`src/rtl/ni_packet_injector.sv`:
```
// Network-interface local-port transmitter: turns a host request plus payload stream into a
// Phoenix packet (header = dest, size = flit count, payload). Define NI_SEQNUM_EN to prepend a sequence flit.
module ni_packet_injector #(
  parameter int                  TAM_FLIT = 16,
  parameter logic [TAM_FLIT-1:0] ADDRESS  = 16'h0000,
  parameter logic [TAM_FLIT-1:0] MAX_LEN  = 16'hFFFF
) (
  input  logic                clock,
  input  logic                reset,
  input  logic                req_valid,
  input  logic [TAM_FLIT-1:0] req_dest,
  input  logic [TAM_FLIT-1:0] req_len,
  output logic                req_ready,
  input  logic                pl_valid,
  input  logic [TAM_FLIT-1:0] pl_data,
  output logic                pl_ready,
  output logic                tx,
  output logic [TAM_FLIT-1:0] data_out,
  input  logic                credit_i,
  output logic                busy,
  output logic                pkt_done,
  output logic                req_err
);

  typedef enum logic [2:0] {
    IDLE    = 3'd0,
    HEADER  = 3'd1,
    SIZE    = 3'd2,
    SEQ     = 3'd3,
    PAYLOAD = 3'd4
  } state_t;

  localparam logic [TAM_FLIT-1:0] ZERO = {TAM_FLIT{1'b0}};
  localparam logic [TAM_FLIT-1:0] ONE  = {{(TAM_FLIT-1){1'b0}}, 1'b1};
`ifdef NI_SEQNUM_EN
  // The sequence flit occupies one payload slot, so the host may use one fewer.
  localparam logic [TAM_FLIT-1:0] LEN_LIMIT = MAX_LEN - ONE;
`else
  localparam logic [TAM_FLIT-1:0] LEN_LIMIT = MAX_LEN;
`endif

  state_t              state_q, state_d;
  logic [TAM_FLIT-1:0] dest_q, dest_d;
  logic [TAM_FLIT-1:0] len_q, len_d;
  logic [TAM_FLIT-1:0] count_q, count_d;
  logic                pkt_done_q, pkt_done_d;
  logic                req_err_q, req_err_d;
`ifdef NI_SEQNUM_EN
  logic [15:0]         seq_q, seq_d;
`endif

  assign pkt_done = pkt_done_q;
  assign req_err  = req_err_q;

  // Next-state logic; tx/data_out/pl_ready flow straight from state and inputs.
  always_comb begin
    state_d    = state_q;
    dest_d     = dest_q;
    len_d      = len_q;
    count_d    = count_q;
    pkt_done_d = 1'b0;
    req_err_d  = 1'b0;
    req_ready  = 1'b0;
    busy       = 1'b1;
    tx         = 1'b0;
    data_out   = ZERO;
    pl_ready   = 1'b0;
    case (state_q)
      IDLE: begin
        req_ready = 1'b1;
        busy      = 1'b0;
        if (req_valid) begin
          dest_d = req_dest;
          len_d  = req_len;
          // A self-addressed packet would route back to LOCAL; refuse it like an oversize one.
          if ((req_dest == ADDRESS) || ({1'b0, req_len} > {1'b0, LEN_LIMIT})) begin
            req_err_d = 1'b1;
          end else begin
            state_d = HEADER;
          end
        end else begin
          state_d = IDLE;
        end
      end
      HEADER: begin
        tx       = 1'b1;
        data_out = dest_q;
        if (credit_i) begin
          state_d = SIZE;
        end else begin
          state_d = HEADER;
        end
      end
      SIZE: begin
        tx = 1'b1;
`ifdef NI_SEQNUM_EN
        data_out = len_q + ONE;
`else
        data_out = len_q;
`endif
        if (credit_i) begin
          count_d = len_q;
`ifdef NI_SEQNUM_EN
          state_d = SEQ;
`else
          if (len_q == ZERO) begin
            state_d    = IDLE;
            pkt_done_d = 1'b1;
          end else begin
            state_d = PAYLOAD;
          end
`endif
        end else begin
          state_d = SIZE;
        end
      end
`ifdef NI_SEQNUM_EN
      SEQ: begin
        tx       = 1'b1;
        data_out = TAM_FLIT'(seq_q);
        if (credit_i) begin
          if (len_q == ZERO) begin
            state_d    = IDLE;
            pkt_done_d = 1'b1;
          end else begin
            state_d = PAYLOAD;
          end
        end else begin
          state_d = SEQ;
        end
      end
`endif
      PAYLOAD: begin
        tx       = pl_valid;
        pl_ready = pl_valid & credit_i;
        if (pl_valid) begin
          data_out = pl_data;
        end else begin
          data_out = ZERO;
        end
        if (pl_valid && credit_i) begin
          count_d = count_q - ONE;
          if (count_q == ONE) begin
            state_d    = IDLE;
            pkt_done_d = 1'b1;
          end else begin
            state_d = PAYLOAD;
          end
        end else begin
          count_d = count_q;
        end
      end
      default: begin
        state_d = IDLE;
        busy    = 1'b0;
      end
    endcase
  end

  // FSM state, captured request and handshake pulse registers.
  always_ff @(posedge clock or negedge reset) begin
    if (!reset) begin
      state_q    <= IDLE;
      dest_q     <= ZERO;
      len_q      <= ZERO;
      count_q    <= ZERO;
      pkt_done_q <= 1'b0;
      req_err_q  <= 1'b0;
    end else begin
      state_q    <= state_d;
      dest_q     <= dest_d;
      len_q      <= len_d;
      count_q    <= count_d;
      pkt_done_q <= pkt_done_d;
      req_err_q  <= req_err_d;
    end
  end

`ifdef NI_SEQNUM_EN
  // Sequence number advances once per completed packet and wraps naturally.
  always_comb begin
    if (pkt_done_d) begin
      seq_d = seq_q + 16'd1;
    end else begin
      seq_d = seq_q;
    end
  end

  // Sequence counter register.
  always_ff @(posedge clock or negedge reset) begin
    if (!reset) begin
      seq_q <= 16'd0;
    end else begin
      seq_q <= seq_d;
    end
  end
`endif

endmodule
```
`config.mk`:
```
export PLATFORM = asap7
export DESIGN_NAME = ni_packet_injector
export DESIGN_NICKNAME = d
export VERILOG_FILES = /design/src/rtl/ni_packet_injector.sv
export SDC_FILE = /design/constraint.sdc
export NUM_CORES = 1
export LEC_CHECK = 0
export BUFFER_PORTS_ARGS = -buffer_cell BUFx2_ASAP7_75t_R
export CAP_MARGIN = 20
export CORE_ASPECT_RATIO = 1.75
export CORE_MARGIN = 1
export CORE_UTILIZATION = 40
export CORNER = BC
export CTS_CLUSTER_DIAMETER = 40
export DETAILED_ROUTE_END_ITERATION = 16
export GPL_ROUTABILITY_DRIVEN = 0
export PLACE_DENSITY = 0.66
export SETUP_SLACK_MARGIN = 20.0
export SLEW_MARGIN = 20
export SYNTH_ARGS = -nofsm -noshare
export SYNTH_HDL_FRONTEND = slang
export SYNTH_SLANG_ARGS = --single-unit
```
`constraint.sdc`:
```
# times in ps, capacitances in fF
create_clock -name clock -period 220 [get_ports clock]
set_clock_uncertainty 5 [all_clocks]
set_input_delay 44 -clock clock [delete_from_list [all_inputs] [get_ports clock]]
set_output_delay 44 -clock clock [all_outputs]
set_load 2 [all_outputs]
```
`asap7_excerpts/config.mk`:
```
# From asap7/config.mk (excerpt)
# A value set with ?= is a default, which the design's own settings replace.
export DONT_USE_CELLS          = *x1p*_ASAP7* *xp*_ASAP7*
export DONT_USE_CELLS          += SDF* ICG*
export MIN_ROUTING_LAYER       ?= M2
export MIN_CLK_ROUTING_LAYER   ?= M4
export MAX_ROUTING_LAYER       ?= M7
```
`asap7_excerpts/tech.lef`:
```
# From asap7/lef/asap7_tech_1x_201209.lef (excerpt)
LAYER M1
  TYPE ROUTING ;
  DIRECTION VERTICAL ;
  PITCH 0.036 ;
  WIDTH 0.018 ;
END M1
LAYER M2
  TYPE ROUTING ;
  DIRECTION HORIZONTAL ;
  WIDTH 0.018 ;
  PITCH 0.045 0.036 ;
END M2
LAYER M3
  TYPE ROUTING ;
  DIRECTION VERTICAL ;
  PITCH 0.036 ;
  WIDTH 0.018 ;
END M3
LAYER M4
  TYPE ROUTING ;
  DIRECTION HORIZONTAL ;
  PITCH 0.048 ;
  WIDTH 0.024 ;
END M4
LAYER M5
  TYPE ROUTING ;
  DIRECTION VERTICAL ;
  PITCH 0.048 ;
  WIDTH 0.024 ;
END M5
LAYER M6
  TYPE ROUTING ;
  DIRECTION HORIZONTAL ;
  PITCH 0.064 ;
  WIDTH 0.032 ;
END M6
LAYER M7
  TYPE ROUTING ;
  DIRECTION VERTICAL ;
  PITCH 0.064 ;
  WIDTH 0.032 ;
  TYPE ROUTING ;
  DIRECTION VERTICAL ;
END M7
# From asap7/lef/asap7sc7p5t_28_R_1x_220121a.lef (excerpt)
SITE asap7sc7p5t
  CLASS CORE ;
  SIZE 0.054 BY 0.270 ;
END asap7sc7p5t
```
`asap7_excerpts/setRC.tcl`:
```
# From asap7/setRC.tcl (excerpt)
# Resistance in kohm and capacitance in fF, per um of wire. Final timing uses extracted values instead.
set_layer_rc -layer M2 -resistance 4.62311E-02 -capacitance 1.84542E-01
set_layer_rc -layer M3 -resistance 3.63251E-02 -capacitance 1.53955E-01
set_layer_rc -layer M4 -resistance 2.03083E-02 -capacitance 1.89434E-01
set_layer_rc -layer M5 -resistance 1.93005E-02 -capacitance 1.71593E-01
set_layer_rc -layer M6 -resistance 1.18619E-02 -capacitance 1.76146E-01
set_layer_rc -layer M7 -resistance 1.25311E-02 -capacitance 1.47030E-01
set_wire_rc -signal -resistance 3.23151E-02 -capacitance 1.73323E-01
set_wire_rc -clock -resistance 5.13971E-02 -capacitance 1.44549E-01
```
`asap7_excerpts/cells.lib`:
```
/* Excerpt of the cell library that the flow read, with its values unchanged. Cells: for some kinds
   of gate, the type with the most instances after synthesis (run 1). It also covers part of the
   worst setup path after layout (run 1). Delay tables are given for some arcs of that path. Units
   and nominal conditions, the same in each file, are given once. Other cells, attributes and tables
   are omitted. */
/* asap7/lib/NLDM/asap7sc7p5t_AO_RVT_FF_nldm_211120.lib.gz */
library (asap7sc7p5t_AO_RVT_FF_nldm_211120) {
  delay_model : table_lookup;
  capacitive_load_unit (1,ff);
  leakage_power_unit : "1pW";
  time_unit : "1ps";
  voltage_unit : "1V";
  nom_temperature : 0;
  nom_voltage : 0.77;
  operating_conditions (PVT_0P77V_0C) {
    process : 1;
    temperature : 0;
    voltage : 0.77;
  }
  cell (AO21x1_ASAP7_75t_R) {
    area : 0.08748;
    leakage_power () {
      value : 82.0151;
    }
    pin (Y) {
      direction : output;
      function : "(A1 * A2) + (B)";
    }
    pin (A1) {
      direction : input;
      capacitance : 0.620008;
      rise_capacitance : 0.620008;
      fall_capacitance : 0.611597;
    }
    pin (A2) {
      direction : input;
      capacitance : 0.634173;
      rise_capacitance : 0.634173;
      fall_capacitance : 0.634001;
    }
    pin (B) {
      direction : input;
      capacitance : 0.634463;
      rise_capacitance : 0.626818;
      fall_capacitance : 0.634463;
    }
  }
}
/* asap7/lib/NLDM/asap7sc7p5t_INVBUF_RVT_FF_nldm_220122.lib.gz */
library (asap7sc7p5t_INVBUF_RVT_FF_nldm_211120) {
  lu_table_template (delay_template_7x7_x1) {
    variable_1 : input_net_transition;
    variable_2 : total_output_net_capacitance;
  }
  cell (BUFx6f_ASAP7_75t_R) {
    area : 0.1458;
    pin (Y) {
      direction : output;
      function : "A";
      timing () {
        related_pin : "A";
        timing_sense : positive_unate;
        timing_type : combinational;
        cell_fall (delay_template_7x7_x1) {
          index_1 ("5, 10, 20, 40, 80, 160, 320");
          index_2 ("2.88, 5.76, 11.52, 23.04, 46.08, 92.16, 184.32");
          values ( \
            "11.6621, 13.293, 16.0337, 20.8956, 30.1405, 48.369, 84.7359", \
            "13.3651, 14.9841, 17.745, 22.5971, 31.841, 50.0699, 86.4332", \
            "16.4406, 18.0847, 20.795, 25.6444, 34.9128, 53.1437, 89.5148", \
            "20.8547, 22.59, 25.426, 30.38, 39.6808, 57.9089, 94.2168", \
            "27.0463, 28.9333, 31.9833, 37.1106, 46.4456, 64.7215, 101.006", \
            "35.7222, 37.8226, 41.1084, 46.4533, 55.8543, 74.0139, 110.301", \
            "48.2373, 50.5824, 54.2681, 60.1279, 69.7688, 87.9994, 124.265" \
          );
        }
      }
    }
    pin (A) {
      direction : input;
      capacitance : 1.33316;
      rise_capacitance : 1.33316;
      fall_capacitance : 1.32962;
    }
  }
  cell (INVx1_ASAP7_75t_R) {
    area : 0.04374;
    leakage_power () {
      value : 32.6162;
    }
    pin (Y) {
      direction : output;
      function : "!A";
    }
    pin (A) {
      direction : input;
      capacitance : 0.683716;
      rise_capacitance : 0.683678;
      fall_capacitance : 0.683716;
    }
  }
}
/* asap7/lib/NLDM/asap7sc7p5t_SIMPLE_RVT_FF_nldm_211120.lib.gz */
library (asap7sc7p5t_SIMPLE_RVT_FF_nldm_250407) {
  lu_table_template (delay_template_7x7) {
    variable_1 : input_net_transition;
    variable_2 : total_output_net_capacitance;
  }
  cell (AND3x1_ASAP7_75t_R) {
    area : 0.08748;
    cell_leakage_power : 64.4823;
    leakage_power () {
      value : 64.4823;
    }
    pin (Y) {
      direction : output;
      function : "(A * B * C)";
    }
    pin (A) {
      direction : input;
      capacitance : 0.653322;
      rise_capacitance : 0.652422;
      fall_capacitance : 0.653322;
    }
    pin (B) {
      direction : input;
      capacitance : 0.612447;
      rise_capacitance : 0.612447;
      fall_capacitance : 0.601276;
    }
    pin (C) {
      direction : input;
      capacitance : 0.645417;
      rise_capacitance : 0.645417;
      fall_capacitance : 0.633478;
    }
  }
  cell (AND3x4_ASAP7_75t_R) {
    area : 0.20412;
    pin (Y) {
      direction : output;
      function : "(A * B * C)";
      timing () {
        related_pin : "A";
        timing_sense : positive_unate;
        timing_type : combinational;
        cell_fall (delay_template_7x7) {
          index_1 ("5, 10, 20, 40, 80, 160, 320");
          index_2 ("2.88, 5.76, 11.52, 23.04, 46.08, 92.16, 184.32");
          values ( \
            "17.0091, 19.4807, 23.5707, 30.7913, 44.4853, 71.5278, 125.415", \
            "18.6699, 21.1227, 25.23, 32.4551, 46.1569, 73.1899, 127.084", \
            "21.9966, 24.4454, 28.5564, 35.7912, 49.5017, 76.5257, 130.418", \
            "27.5416, 30.0981, 34.3032, 41.593, 55.2894, 82.3179, 136.224", \
            "35.4011, 38.1602, 42.5561, 50.0237, 63.8802, 90.8769, 144.778", \
            "46.7162, 49.7926, 54.5712, 62.287, 76.2523, 103.268, 157.198", \
            "63.364, 66.8129, 72.1177, 80.4668, 94.6754, 121.648, 175.415" \
          );
        }
      }
    }
    pin (A) {
      direction : input;
      capacitance : 1.08526;
      rise_capacitance : 1.08323;
      fall_capacitance : 1.08526;
    }
    pin (B) {
      direction : input;
      capacitance : 1.04071;
      rise_capacitance : 1.04071;
      fall_capacitance : 1.00843;
    }
    pin (C) {
      direction : input;
      capacitance : 1.07619;
      rise_capacitance : 1.07619;
      fall_capacitance : 1.0428;
    }
  }
}
/* asap7/lib/NLDM/asap7sc7p5t_SEQ_RVT_FF_nldm_220123.lib */
library (asap7sc7p5t_SEQ_RVT_FF_nldm_220123) {
  lu_table_template (delay_template_7x7) {
    variable_1 : input_net_transition;
    variable_2 : total_output_net_capacitance;
  }
  cell (DFFASRHQNx1_ASAP7_75t_R) {
    area : 0.37908;
    leakage_power () {
      value : 190.671;
    }
    pin (QN) {
      direction : output;
      function : "IQN";
      timing () {
        related_pin : "CLK";
        timing_sense : non_unate;
        timing_type : rising_edge;
        cell_rise (delay_template_7x7) {
          index_1 ("5, 10, 20, 40, 80, 160, 320");
          index_2 ("0.72, 1.44, 2.88, 5.76, 11.52, 23.04, 46.08");
          values ( \
            "36.9439, 40.4758, 46.3054, 55.9834, 72.4464, 103.23, 163.707", \
            "38.459, 42.001, 47.8334, 57.5094, 74.0094, 104.727, 165.441", \
            "41.1668, 44.7092, 50.5411, 60.2201, 76.7139, 107.432, 168.159", \
            "45.1073, 48.6359, 54.4694, 64.1477, 80.6348, 111.372, 172.001", \
            "50.24, 53.786, 59.6159, 69.2883, 85.7843, 116.456, 177.253", \
            "56.9003, 60.432, 66.263, 75.9417, 92.3965, 123.158, 183.723", \
            "64.9872, 68.507, 74.3301, 83.9773, 100.474, 131.281, 191.669" \
          );
        }
      }
    }
    pin (CLK) {
      direction : input;
      capacitance : 0.503152;
      rise_capacitance : 0.503152;
      fall_capacitance : 0.502958;
    }
    pin (D) {
      direction : input;
      capacitance : 0.623429;
      rise_capacitance : 0.623429;
      fall_capacitance : 0.620511;
    }
    pin (RESETN) {
      direction : input;
      capacitance : 0.802909;
      rise_capacitance : 0.802909;
      fall_capacitance : 0.800303;
    }
    pin (SETN) {
      direction : input;
      capacitance : 1.16446;
      rise_capacitance : 1.16211;
      fall_capacitance : 1.16446;
    }
    ff (IQN,IQNN) {
      clear : "!SETN";
      clocked_on : "CLK";
      next_state : "!D";
      preset : "!RESETN";
    }
  }
}
```
# Yosys cells after proc, flatten, opt, wreduce, memory -nomap -nowiden

Cells that the tools add are included.

Bitwise logic cells: 1
Equal/unequal tests: 7
Add/subtract/negate cells: 1
Reductions and logical operators: 10
Multiplexer cells: 25

Operators by type and width:

| kind                                                | count |
|---|---|
| 2-to-1 mux 16 bit                                   | 3 |
| case mux 16 bit (3 select lines)                    | 1 |
| zero test 16 bit                                    | 2 |
| case mux 16 bit (2 select lines)                    | 1 |
| 2-to-1 mux 3 bit                                    | 6 |
| == test 16 x 1 -> 1 bit (second input constant)     | 1 |
| subtractor 16 x 1 -> 16 bit (second input constant) | 1 |
| case mux 3 bit (4 select lines)                     | 1 |
| 2-to-1 mux 1 bit                                    | 10 |
| inequality test 2 bit (second input constant)       | 2 |
| case mux 1 bit (2 select lines)                     | 2 |
| AND reduction 2 bit                                 | 2 |
| == test 3 x 1 -> 1 bit (second input constant)      | 1 |
| == test 3 x 2 -> 1 bit (second input constant)      | 1 |
| == test 3 bit (second input constant)               | 1 |
| zero test 3 bit                                     | 1 |
| inequality test 3 bit (second input constant)       | 1 |
| AND reduction 3 bit                                 | 1 |
| OR reduction 3 bit                                  | 1 |
| 2-to-1 mux 2 bit                                    | 1 |
| nonzero test 2 bit                                  | 1 |
| OR reduction 2 bit                                  | 1 |
| bitwise AND 1 bit                                   | 1 |
| logical AND 1 bit                                   | 1 |

Register bits: 53
Logic and storage cells: 50
Output and inout port bits: 22

# Longest topological paths before layout

Gate-level depths: netlist (run 1).

Depth after elaboration: 4
Depth in mapped cells: 7

# Least setup slack after synthesis (run 1)

Ideal clock, no wire load.

Path kind: reg2out
Start point: register state_q[2]
End point: output port data_out[10]
Data required time: 171.0 ps
Data arrival time: 154.9 ps
Setup slack: 16.1 ps
Stages on the path, launching flop included: 6
Path through: DFFASRHQNx1 -> INVx1 -> AND3x2 -> BUFx6f -> BUFx2 -> AO222x2

Word-level cells in the longest chain between the ends: 2
Elaborated cells on any way between the ends: 4
Classes of those cells: eq/ne (3); mux (1)

RTL lines:

| what                                  | line | text |
|---|---|---|
| start: declaration                    | 42   | `state_t state_q, state_d;` |
| start signal: assignment              | 170  | `state_q <= state_d;` |
| == test 3 bit (tied with other cells) | 68   | `case (state_q)` |
| case mux 16 bit (3 select lines) (*)  | 68   |  |
| end: declaration                      | 18   | `output logic [TAM_FLIT-1:0] data_out,` |

Mark *: on every way between the ends. The rest lies on a longest branch, timed or not.

# Worst setup path after layout (run 1)

Start point: register state_q[1]
End point: output port data_out[14]

Same word-level chain as after synthesis.

# The excerpt's cells in the synthesized netlist (run 1)

Instances and area:

| library cell                  | count | area (um^2) |
|---|---|---|
| DFFASRHQNx1                   | 53    | 20.091 |
| AO21x1                        | 47    | 4.112 |
| INVx1                         | 43    | 1.881 |
| AND3x1                        | 42    | 3.674 |
| BUFx6f                        | 3     | 0.437 |
| types not in the excerpt (26) | 119   | 13.457 |
| all cells                     | 307   | 43.653 |

# Cell delays on the worst setup path of the routed design (run 1)

With extracted wires. A load is pins plus wire; the timer also models wire resistance, so a delay can differ from the table's value at that load.

Path kind: reg2out
Clock arrival at the launching flip-flop: 43.3 ps

Arcs:

| library cell | pins      | transitions  | input wire delay (ps) | input slew (ps) | fanout | output load (fF) | arc delay (ps) |
|---|---|---|---|---|---|---|---|
| DFFASRHQNx1  | CLK to QN | rise to rise | 0.0                   | 21.3            | 2      | 1.98             | 47.1 |
| BUFx3        | A to Y    | rise to rise | 0.1                   | 22.0            | 4      | 3.98             | 18.8 |
| INVx2        | A to Y    | rise to fall | 0.3                   | 11.7            | 1      | 1.27             | 5.5 |
| AND3x4       | A to Y    | fall to fall | 0.1                   | 6.2             | 3      | 4.75             | 18.8 |
| BUFx6f       | A to Y    | fall to fall | 0.3                   | 11.6            | 7      | 6.38             | 14.9 |
| AO222x2      | A1 to Y   | fall to fall | 1.8                   | 11.1            | 1      | 0.90             | 30.2 |
| BUFx3        | A to Y    | fall to fall | 0.1                   | 9.7             | 1      | 2.29             | 14.5 |

Data arrival time: 196.2 ps
Data required time: 171.0 ps
Setup slack: -25.2 ps

==> results.sh, run 1 <==
export IMPL_path_class="flip-flop to primary output"
export IMPL_route_vias_total=3840
export IMPL_synth_simple_area_share=0.173
export IMPL_hold_violations=0
export IMPL_path_clk_slew_ps=22
export IMPL_dieArea_um2=157
export IMPL_swShare=0.392
export IMPL_violations="setup timing"
export IMPL_drtPass1Iterations=4
export IMPL_avgViaCountPerCell=6.82
export IMPL_start_kind="flip-flop"
export IMPL_rr_startpoint="state_q[1]"
export IMPL_min_period_ps=245
export IMPL_globalRoute_totalOverflow=0
export IMPL_hold_ws_ps=2.55
export IMPL_synth_distinct_cells=31
export IMPL_yosysWarnings=1
export IMPL_worstMarginPinSlew_ps=98.0
export IMPL_maxCapViolCount=0
export IMPL_die_w_um=9.90
export IMPL_reg2reg_depth=10
export IMPL_timing_final_crit_share=1.11
export IMPL_worstSetupEndpoint="data_out[14]"
export IMPL_startpoint="state_q[1]"
export IMPL_start_util=0.413
export IMPL_end_kind="primary output"
export IMPL_clock_sinks=53
export IMPL_io_pins=75
export IMPL_ff2ff_setup_slack_ps=-3
export IMPL_p_total_mw=2.33
export IMPL_fin_ws_ps=-25.2
export IMPL_final_core_util=0.558
export IMPL_slew_headroom=0.694
export IMPL_h_tree_depth=2
export IMPL_rsz0062_at_grt="true"
export IMPL_synth_seq_cells=53
export IMPL_crit_fanout=7
export IMPL_ys_seq_area_frac=0.460
export IMPL_critPathArrivalTime_ps=196
export IMPL_setup_tns_ps=-451
export IMPL_combPwrFrac=0.611
export IMPL_drtIter0Drc=80
export IMPL_max_freq_mhz=4080
export IMPL_async_flop_share=1.00
export IMPL_tritoncts="done"
export IMPL_fill_cells=597
export IMPL_grt_pass1_vias=3674
export IMPL_worstPathRequired_ps=171
export IMPL_seqPwrFrac=0.303
export IMPL_p_clk_frac=0.086
export IMPL_synth_fa_ha_area_frac=0
export IMPL_final_common_cell="BUFx2"
export IMPL_routed_wl_mm=1.18
export IMPL_cts_root_buf="BUFx4"
export IMPL_power_switching_uw=912
export IMPL_dp_hpwl_um=852
export IMPL_seq_area_um2=20.1
export IMPL_drc=0
export IMPL_wl_per_cell_um=2.10
export IMPL_multi_input_area_um2=20.6
export IMPL_core_area_um2=106
export IMPL_port_buffers=74
export IMPL_power_density_mw_per_mm2=39500
export IMPL_fin_nets=515
export IMPL_die_y_um=15.8
export IMPL_num_rows=50
export IMPL_ys_flop_type="DFFASRHQNx1"
export IMPL_finalSetupViolations=21
export IMPL_ant_nets=0
export IMPL_intPower_mw=1.42
export IMPL_avgSynthCellArea_um2=0.142
export IMPL_dp_cells=536
export IMPL_grt_max_degree=35
export IMPL_syn_inst=307
export IMPL_grt_pass1_wl_mm=1.80
export IMPL_peakVddDrop_mv=8.73
export IMPL_synth_compound_area_frac=0.278
export IMPL_drv_slew=0
export IMPL_holdBufCountCts=0
export IMPL_cts_buffers_inserted=5
export IMPL_synth_comb_area_leader="compound AO/OA/AOI/OAI gates"
export IMPL_mostFrequentLayoutCells="BUFx2 (58), DFFASRHQNx1 (53), TIEHIx1 (53)"
export IMPL_drive_above_1_share=0.395
export IMPL_synthesis_area_um2=43.7
export IMPL_r2r_end="count_q[5]"
export IMPL_grt_total_usage=0.0914
export IMPL_antenna_cells=0
export IMPL_hold_class="primary input to asynchronous set/reset pin"
export IMPL_area_growth_pct=35.0
export IMPL_insertion_delay_ps=44
export IMPL_total_leakage_power_nw=30.7
export IMPL_synth_xor_area_share=0.00367
export IMPL_finalNonFillerCells=563
export IMPL_clockBufferDepth=2
export IMPL_status="finished, violations left"
## critical path, cell delays in order (launching register included)
cell and delay, ps:
DFFASRHQNx1 47, BUFx3 19, INVx2 6, AND3x4 19
BUFx6f 15, AO222x2 30, BUFx3 15
## Yosys cell counts (3+ instances only)
| cell | instances | area, µm² |
|---|---|---|
| BUFx6f | 3 | 0.437 |
| OAI22x1 | 7 | 1.02 |
| AND4x1 | 10 | 1.02 |
| OA21x2 | 10 | 1.02 |
| AO222x2 | 16 | 2.80 |
| AND3x1 | 42 | 3.67 |
| AND2x2 | 8 | 0.700 |
| AOI21x1 | 7 | 0.816 |
| DFFASRHQNx1 | 53 | 20.1 |
| AOI22x1 | 4 | 0.583 |
| AO21x1 | 47 | 4.11 |
| AO32x1 | 5 | 0.583 |
| BUFx2 | 17 | 1.24 |
| OR2x2 | 3 | 0.262 |
| OR3x1 | 3 | 0.262 |
| INVx1 | 43 | 1.88 |
| OA211x2 | 3 | 0.350 |
| OR4x1 | 5 | 0.510 |
| AO21x2 | 6 | 0.612 |
## what timing repair did
action	CTS	global route
setup buffers	9	3
endpoints found under the hold margin	0	0
resized for setup	52	5
gates cloned	6	1
setup endpoints to repair	30	36
pin swaps	20	4
## registers in the layout (all words and copies together) (netlist names)
| signal | cells |
|---|---|
| state_q | 3 |
| len_q | 16 |
| dest_q | 16 |
| pkt_done | 1 |
| req_err | 1 |
| count_q | 16 |
## cell type report
cell class / count / area share
Tap cell: 100 / 0.0495
Clock inverter: 1 / 0.00124
Tie cell: 53 / 0.0393
Multi-Input combinational cell: 191 / 0.350
Clock buffer: 7 / 0.0129
Sequential cell: 53 / 0.341
Timing Repair Buffer: 115 / 0.173
Inverter: 43 / 0.0332
## cell families after synthesis
kind of cell,after synthesis
compound gates,107
xor+xnor,1
buf+inv,64
flops,53
other cells,1
simple gates,81
## worst min path at each step
stage | startpoint | cells after the start | end
floorplan | reset | 0 | count_q[0]
global placement | count_q[14] | 1 | count_q[14]
detailed placement | count_q[7] | 1 | count_q[7]
CTS | reset | 1 | dest_q[4]
global route | reset | 1 | dest_q[4]
finish | reset | 1 | req_err
## metal layers
layer	up-vias	routed length [µm]	global-route usage
M3	222	689	0.229
M1	1378	-	-
M5	0	60	0.0349
M7	-	0	0
M4	56	76	0.0254
M2	2184	355	0.149
M6	0	0	0
## metrics by stage
stage | setup slack [ps] | cell area [µm²]
after CTS | -25.2 | 58.5
after global routing | -29.1 | 58.9
after floorplan | 20.6 | 46.0
final | -25.2 | 58.9
after global placement | 18.3 | 54.8
after detailed placement | 16.1 | 54.8
## power groups by stage
stage	registers, mW	clock network [mW]	logic (mW)
2_1_floorplan	0.725	0	0.934
3_3_place_gp	0.714	0	1.23
3_5_place_dp	0.717	0	1.24
4_1_cts	0.705	0.202	1.39
5_1_grt	0.714	0.209	1.47
6_report	0.705	0.200	1.42
(Power assumes the default switching activity.)
==> inputs of run 2 (changes only) <==
- CTS_BUF_LIST: not set -> BUFx4_ASAP7_75t_R
==> run 2 against run 1 <==
Effect of this change: the run still ends with setup timing unresolved; core utilization decreased by 0.083 points; combinational power about the same; via count increased by 0.52%; clock power decreased by 6%; first-iteration DRC count decreased by 18%; power decreased by 0.44%; cell count unchanged; hold slack improved by 0.24 ps; fmax decreased by 0.11%; setup slack got worse by 0.26 ps; non-clock buffer count unchanged; clock-buffer cell count decreased by 1; critical path type unchanged; largest cell class unchanged; highest routed layer unchanged.
==> results.sh, run 2 (synthesized netlist as in run 1, its figures left out) <==
export IMPL_cts_buffers_inserted=5
export IMPL_hold_class="primary input to asynchronous set/reset pin"
export IMPL_total_leakage_power_nw=30.6
export IMPL_violations="setup timing"
export IMPL_crit_fanout=7
export IMPL_worstMarginPinSlew_ps=98.5
export IMPL_routed_wl_mm=1.18
export IMPL_max_freq_mhz=4070
export IMPL_drc=0
export IMPL_min_period_ps=245
export IMPL_path_class="flip-flop to primary output"
export IMPL_path_clk_slew_ps=21
export IMPL_power_density_mw_per_mm2=39400
export IMPL_drtPass1Iterations=4
export IMPL_start_util=0.413
export IMPL_peakVddDrop_mv=8.67
export IMPL_drv_slew=0
export IMPL_core_area_um2=106
export IMPL_cts_root_buf="BUFx4"
export IMPL_cp_top_family="buffers and inverters"
export IMPL_clock_sinks=53
export IMPL_area_growth_pct=34.8
export IMPL_globalRoute_totalOverflow=0
export IMPL_finalSetupViolations=21
export IMPL_worstPathRequired_ps=171
export IMPL_seq_area_um2=20.1
export IMPL_largestRegisters="count_q (16), dest_q (16), len_q (16)"
export IMPL_mostFrequentLayoutCells="BUFx2 (57), DFFASRHQNx1 (53), TIEHIx1 (53)"
export IMPL_critPathArrivalTime_ps=196
export IMPL_place_ws_ps=16.1
export IMPL_rr_startpoint="state_q[1]"
export IMPL_maxCapViolCount=0
export IMPL_grt_pass1_wl_mm=1.80
export IMPL_final_common_cell="BUFx2"
export IMPL_multi_input_area_um2=20.6
export IMPL_crit_slowest_cell="DFFASRHQNx1"
export IMPL_die_w_um=9.90
export IMPL_num_rows=50
export IMPL_fin_nets=515
export IMPL_fill_cells=596
export IMPL_die_y_um=15.8
export IMPL_insertion_delay_ps=45
export IMPL_slew_headroom=0.692
export IMPL_drive_above_1_share=0.395
export IMPL_dp_hpwl_um=852
export IMPL_p_total_mw=2.32
export IMPL_grt_pass1_vias=3674
export IMPL_dieArea_um2=157
export IMPL_ant_nets=0
export IMPL_grt_total_usage=0.0915
export IMPL_fin_ws_ps=-25.5
export IMPL_cpPeakStageDelay_ps=47
export IMPL_h_tree_depth=2
export IMPL_status="finished, violations left"
export IMPL_drtIter0Drc=66
export IMPL_timing_final_crit_share=1.12
export IMPL_port_buffers=74
export IMPL_avgViaCountPerCell=6.86
export IMPL_reg2reg_depth=10
export IMPL_critPathBufInv=4
export IMPL_end_kind="primary output"
export IMPL_wl_per_cell_um=2.10
export IMPL_hold_violations=0
export IMPL_io_pins=75
export IMPL_clockBufferDepth=2
export IMPL_start_kind="flip-flop"
export IMPL_tritoncts="done"
export IMPL_rsz0062_at_grt="true"
export IMPL_ff2ff_setup_slack_ps=-2
export IMPL_r2r_end="count_q[5]"
export IMPL_route_vias_total=3860
export IMPL_crit_path_frequent_cell="BUFx3"
export IMPL_grt_max_degree=35
export IMPL_setup_tns_ps=-455
export IMPL_antenna_cells=0
export IMPL_crit_chain="BUFx3 > INVx2 > AND3x4 > BUFx6f > AO222x2 > BUFx3"
==> run 2: cell count changes in the layout (fill, tap and decap cells not counted), sizes merged <==
cell  previous run  this run
BUF            122       121
INV             44        45
==> run 2: how the worst max path moves through the flow <==
stage | from | end | slack [ps] | cells past startpoint
2_1_floorplan | state_q[1] | data_out[10] | 21 | 5
3_3_place_gp | state_q[0] | data_out[9] | 18 | 6
3_5_place_dp | state_q[0] | data_out[10] | 16 | 6
4_1_cts | state_q[1] | data_out[14] | -25 | 6
5_1_grt | state_q[1] | data_out[14] | -29 | 6
6_report | state_q[1] | data_out[10] | -25 | 6
==> run 2: repair_timing <==
| item | in CTS | in global routing |
|---|---|---|
| setup buffers | 9 | 3 |
| gates cloned | 6 | 1 |
| pin swaps | 20 | 4 |
| endpoints found under the setup margin | 30 | 36 |
| gates resized for setup | 52 | 5 |
| hold buffers | 0 | 0 |
==> run 2: worst reg2reg max path, stage by stage (launching register included) <==
cell	delay, ps
DFFASRHQNx1	47
BUFx3	20
INVx2	6
AND3x4	21
BUFx6f	15
BUFx6f	12
BUFx6f	12
OA21x2	26
BUFx6f	17
OA211x2	19
AO21x1	11
==> run 2: cell type report <==
type,instances,area share
well taps,100,0.0496
flip-flops and latches,53,0.341
repair buffers,115,0.174
tie cells,53,0.0394
clock buffers,6,0.0104
clock inverters,2,0.00223
multi-input cells,191,0.350
inverters,43,0.0332
==> run 2: stage by stage <==
stage	utilization	area (µm²)	std cells	hold WS (ps)
global route	0.557	58.8	563	2.79
finish	0.557	58.8	563	2.80
CTS	0.552	58.4	559	3.25
detailed placement	0.519	54.8	536	34.1
global placement	0.519	54.8	536	33.4
floorplan	-	46.0	359	22.1
==> run 2: layer usage <==
layer	part of all wire	routed length (µm)	vias to the layer above	track usage
M7	0	0	-	0
M6	0	0	0	0
M5	0.053	63	0	0.0357
M4	0.066	78	55	0.0254
M3	0.58	689	227	0.229
M2	0.30	353	2200	0.148
M1	-	-	1378	-
==> run 2: power breakdown <==
part / leakage, nW / switching (mW) / total, mW / internal (mW)
clock: 0.538 / 0.118 / 0.188 / 0.0698
combinational: 24.1 / 0.688 / 1.43 / 0.738
sequential: 6.03 / 0.110 / 0.705 / 0.596
==> inputs of run 3 (changes only) <==
- ABC_AREA: not set -> 1
- PLACE_DENSITY: 0.66 -> 0.65
==> run 3 against run 2 <==
Effect of this change: the flow still finishes with violations (setup timing); non-clock buffer count is 5 higher; flip-flop and latch count stayed put; clock power is 5% lower; critical path depth stayed put; global-route usage is 0.58 points lower; clock-buffer cell count is 1 lower; power is 8.2% higher; wire length is 10% higher; cell count is 16% higher.
==> results.sh, run 3 <==
export IMPL_synth_area_leaders="DFFASRHQNx1 (40%), AO21x1 (7.6%), NAND2x1 (6.2%)"
export IMPL_drtIter0Drc=54
export IMPL_tritoncts="done"
export IMPL_worstMarginPinSlew_ps=61.4
export IMPL_fin_ws_ps=-26.6
export IMPL_ys_top_cells_by_count="DFFASRHQNx1 (53), INVx1 (46), AO21x1 (44)"
export IMPL_timing_final_crit_share=1.12
export IMPL_end_kind="primary output"
export IMPL_synthesis_area_um2=50.4
export IMPL_fill_cells=700
export IMPL_rr_startpoint="state_q[2]"
export IMPL_grt_pass1_wl_mm=1.91
export IMPL_power_density_mw_per_mm2=37400
export IMPL_insertion_delay_ps=45
export IMPL_h_tree_depth=2
export IMPL_fin_area_um2=67.0
export IMPL_ys_seq_area_frac=0.398
export IMPL_io_pins=75
export IMPL_area_growth_pct=32.9
export IMPL_path_clk_slew_ps=23
export IMPL_finalSetupViolations=22
export IMPL_dieArea_um2=177
export IMPL_critPathArrivalTime_ps=198
export IMPL_ant_nets=0
export IMPL_multi_input_area_um2=27.7
export IMPL_antenna_cells=0
export IMPL_syn_inst=381
export IMPL_status="finished, violations left"
export IMPL_avgViaCountPerCell=6.34
export IMPL_dr_wl_m3_um=778
export IMPL_port_buffers=74
export IMPL_avgSynthCellArea_um2=0.132
export IMPL_mostFrequentLayoutCells="BUFx2 (59), DFFASRHQNx1 (53), TIEHIx1 (53)"
export IMPL_start_kind="flip-flop"
export IMPL_drive_above_1_share=0.342
export IMPL_grt_max_degree=33
export IMPL_reg2reg_depth=11
export IMPL_hold_violations=0
export IMPL_seq_area_um2=20.1
export IMPL_yosysMostFrequentCell="DFFASRHQNx1"
export IMPL_hold_class="primary input to flip-flop"
export IMPL_grt_pass1_vias=3959
export IMPL_r2r_end="count_q[6]"
export IMPL_yosysWarnings=1
export IMPL_async_flop_share=1.00
export IMPL_total_leakage_power_nw=35.7
export IMPL_worstHoldStart="req_len[3]"
export IMPL_final_common_cell="BUFx2"
export IMPL_place_ws_ps=16.7
export IMPL_fin_nets=596
export IMPL_final_core_util=0.546
export IMPL_route_vias_total=4135
export IMPL_min_period_ps=247
export IMPL_start_util=0.410
export IMPL_synth_distinct_cells=29
export IMPL_die_w_um=10.5
export IMPL_yosysTopAreaCell="DFFASRHQNx1"
export IMPL_ff2ff_setup_slack_ps=-3
export IMPL_routed_wl_mm=1.30
export IMPL_globalRoute_totalOverflow=0
export IMPL_drc=0
export IMPL_path_class="flip-flop to primary output"
export IMPL_dpl_cell_area_um2=61.0
export IMPL_wl_m2_um=385
export IMPL_drtPass1Iterations=3
export IMPL_drv_slew=0
export IMPL_grt_total_usage=0.0857
export IMPL_clockBufferDepth=2
export IMPL_largestRegisters="count_q (16), dest_q (16), len_q (16)"
export IMPL_route_m4_wl_um=79
export IMPL_crit_fanout=5
export IMPL_die_y_um=16.9
export IMPL_core_area_um2=123
export IMPL_violations="setup timing"
export IMPL_worstPathRequired_ps=171
export IMPL_synth_seq_cells=53
export IMPL_num_rows=54
export IMPL_worstHoldPathCells=2
export IMPL_clock_sinks=53
export IMPL_hold_path_end="len_q[3]"
export IMPL_slew_headroom=0.808
export IMPL_maxCapViolCount=0
export IMPL_max_freq_mhz=4050
export IMPL_synth_top_area_share=0.398
export IMPL_rsz0062_at_grt="true"
export IMPL_ys_flop_type="DFFASRHQNx1"
export IMPL_cts_root_buf="BUFx4"
export IMPL_dp_hpwl_um=968
export IMPL_wl_per_cell_um=2.00
export IMPL_cts_buffers_inserted=5
export IMPL_peakVddDrop_mv=9.18
[run 3: area by class of cell]
type,count,area share
multi-input combinational,262,0.413
sequential,53,0.300
tie,53,0.0346
timing repair buffer,120,0.162
inverter,48,0.0333
clock inverter,3,0.00261
clock buffer,5,0.00761
tap,108,0.0470
[run 3: critical path: stages (launching register included)]
cell and delay [ps]:
DFFASRHQNx1 51, INVx1 11, AND3x4 22, BUFx6f 15, AND2x2 16, AO221x1 22
BUFx3 14
[run 3: cells by family (layout without fill, tap and decap cells)]
group	count (synthesis)	count (layout)	share of synthesized area
buffers and inverters	66	176	0.0778
DFF	53	53	0.398
xor gates and xnor gates	3	3	0.00954
AOI/OAI and AO/OA	102	102	0.223
and+or+nand+nor	156	157	0.290
other	1	53	0.000868
[run 3: per-stage QoR]
stage,hold slack (ps),std cells,power [mW],TNS (ps)
after global routing,2.51,652,2.58,-561
after global placement,39.2,613,2.08,0
final,3.70,652,2.51,-472
after detailed placement,39.6,613,2.09,0
after CTS,0.0665,639,2.37,-420
after floorplan,22.1,433,1.87,0
[run 3: worst max-delay path by stage]
| stage | from | to | slack, ps | cells after the start |
|---|---|---|---|---|
| after floorplan | state_q[2] | busy | 20 | 6 |
| after global placement | state_q[2] | data_out[15] | 20 | 5 |
| after detailed placement | state_q[2] | count_q[10] | 17 | 6 |
| after CTS | state_q[2] | data_out[15] | -25 | 5 |
| after global routing | state_q[0] | data_out[9] | -30 | 5 |
| final | state_q[1] | data_out[15] | -27 | 6 |
[run 3: where the power goes]
group	total, mW	switching, mW	internal [mW]
clock network	0.178	0.118	0.0596
registers	0.743	0.153	0.589
logic	1.59	0.860	0.729
[run 3: layer usage]
| layer | track usage | share of wire | vias up |
|---|---|---|---|
| M7 | 0 | 0 | - |
| M6 | 0 | 0 | 0 |
| M5 | 0.0323 | 0.046 | 0 |
| M4 | 0.0192 | 0.061 | 55 |
| M3 | 0.212 | 0.60 | 220 |
| M2 | 0.147 | 0.30 | 2312 |
| M1 | - | - | 1548 |
[run 3: repair_timing]
action                                  CTS  global route
gates cloned                              1             5
pin swaps                                 4            18
setup buffers                            15             7
endpoints found under the setup margin   26            53
gates resized for setup                  28            54
hold buffers                              2             1
endpoints found under the hold margin     5             3
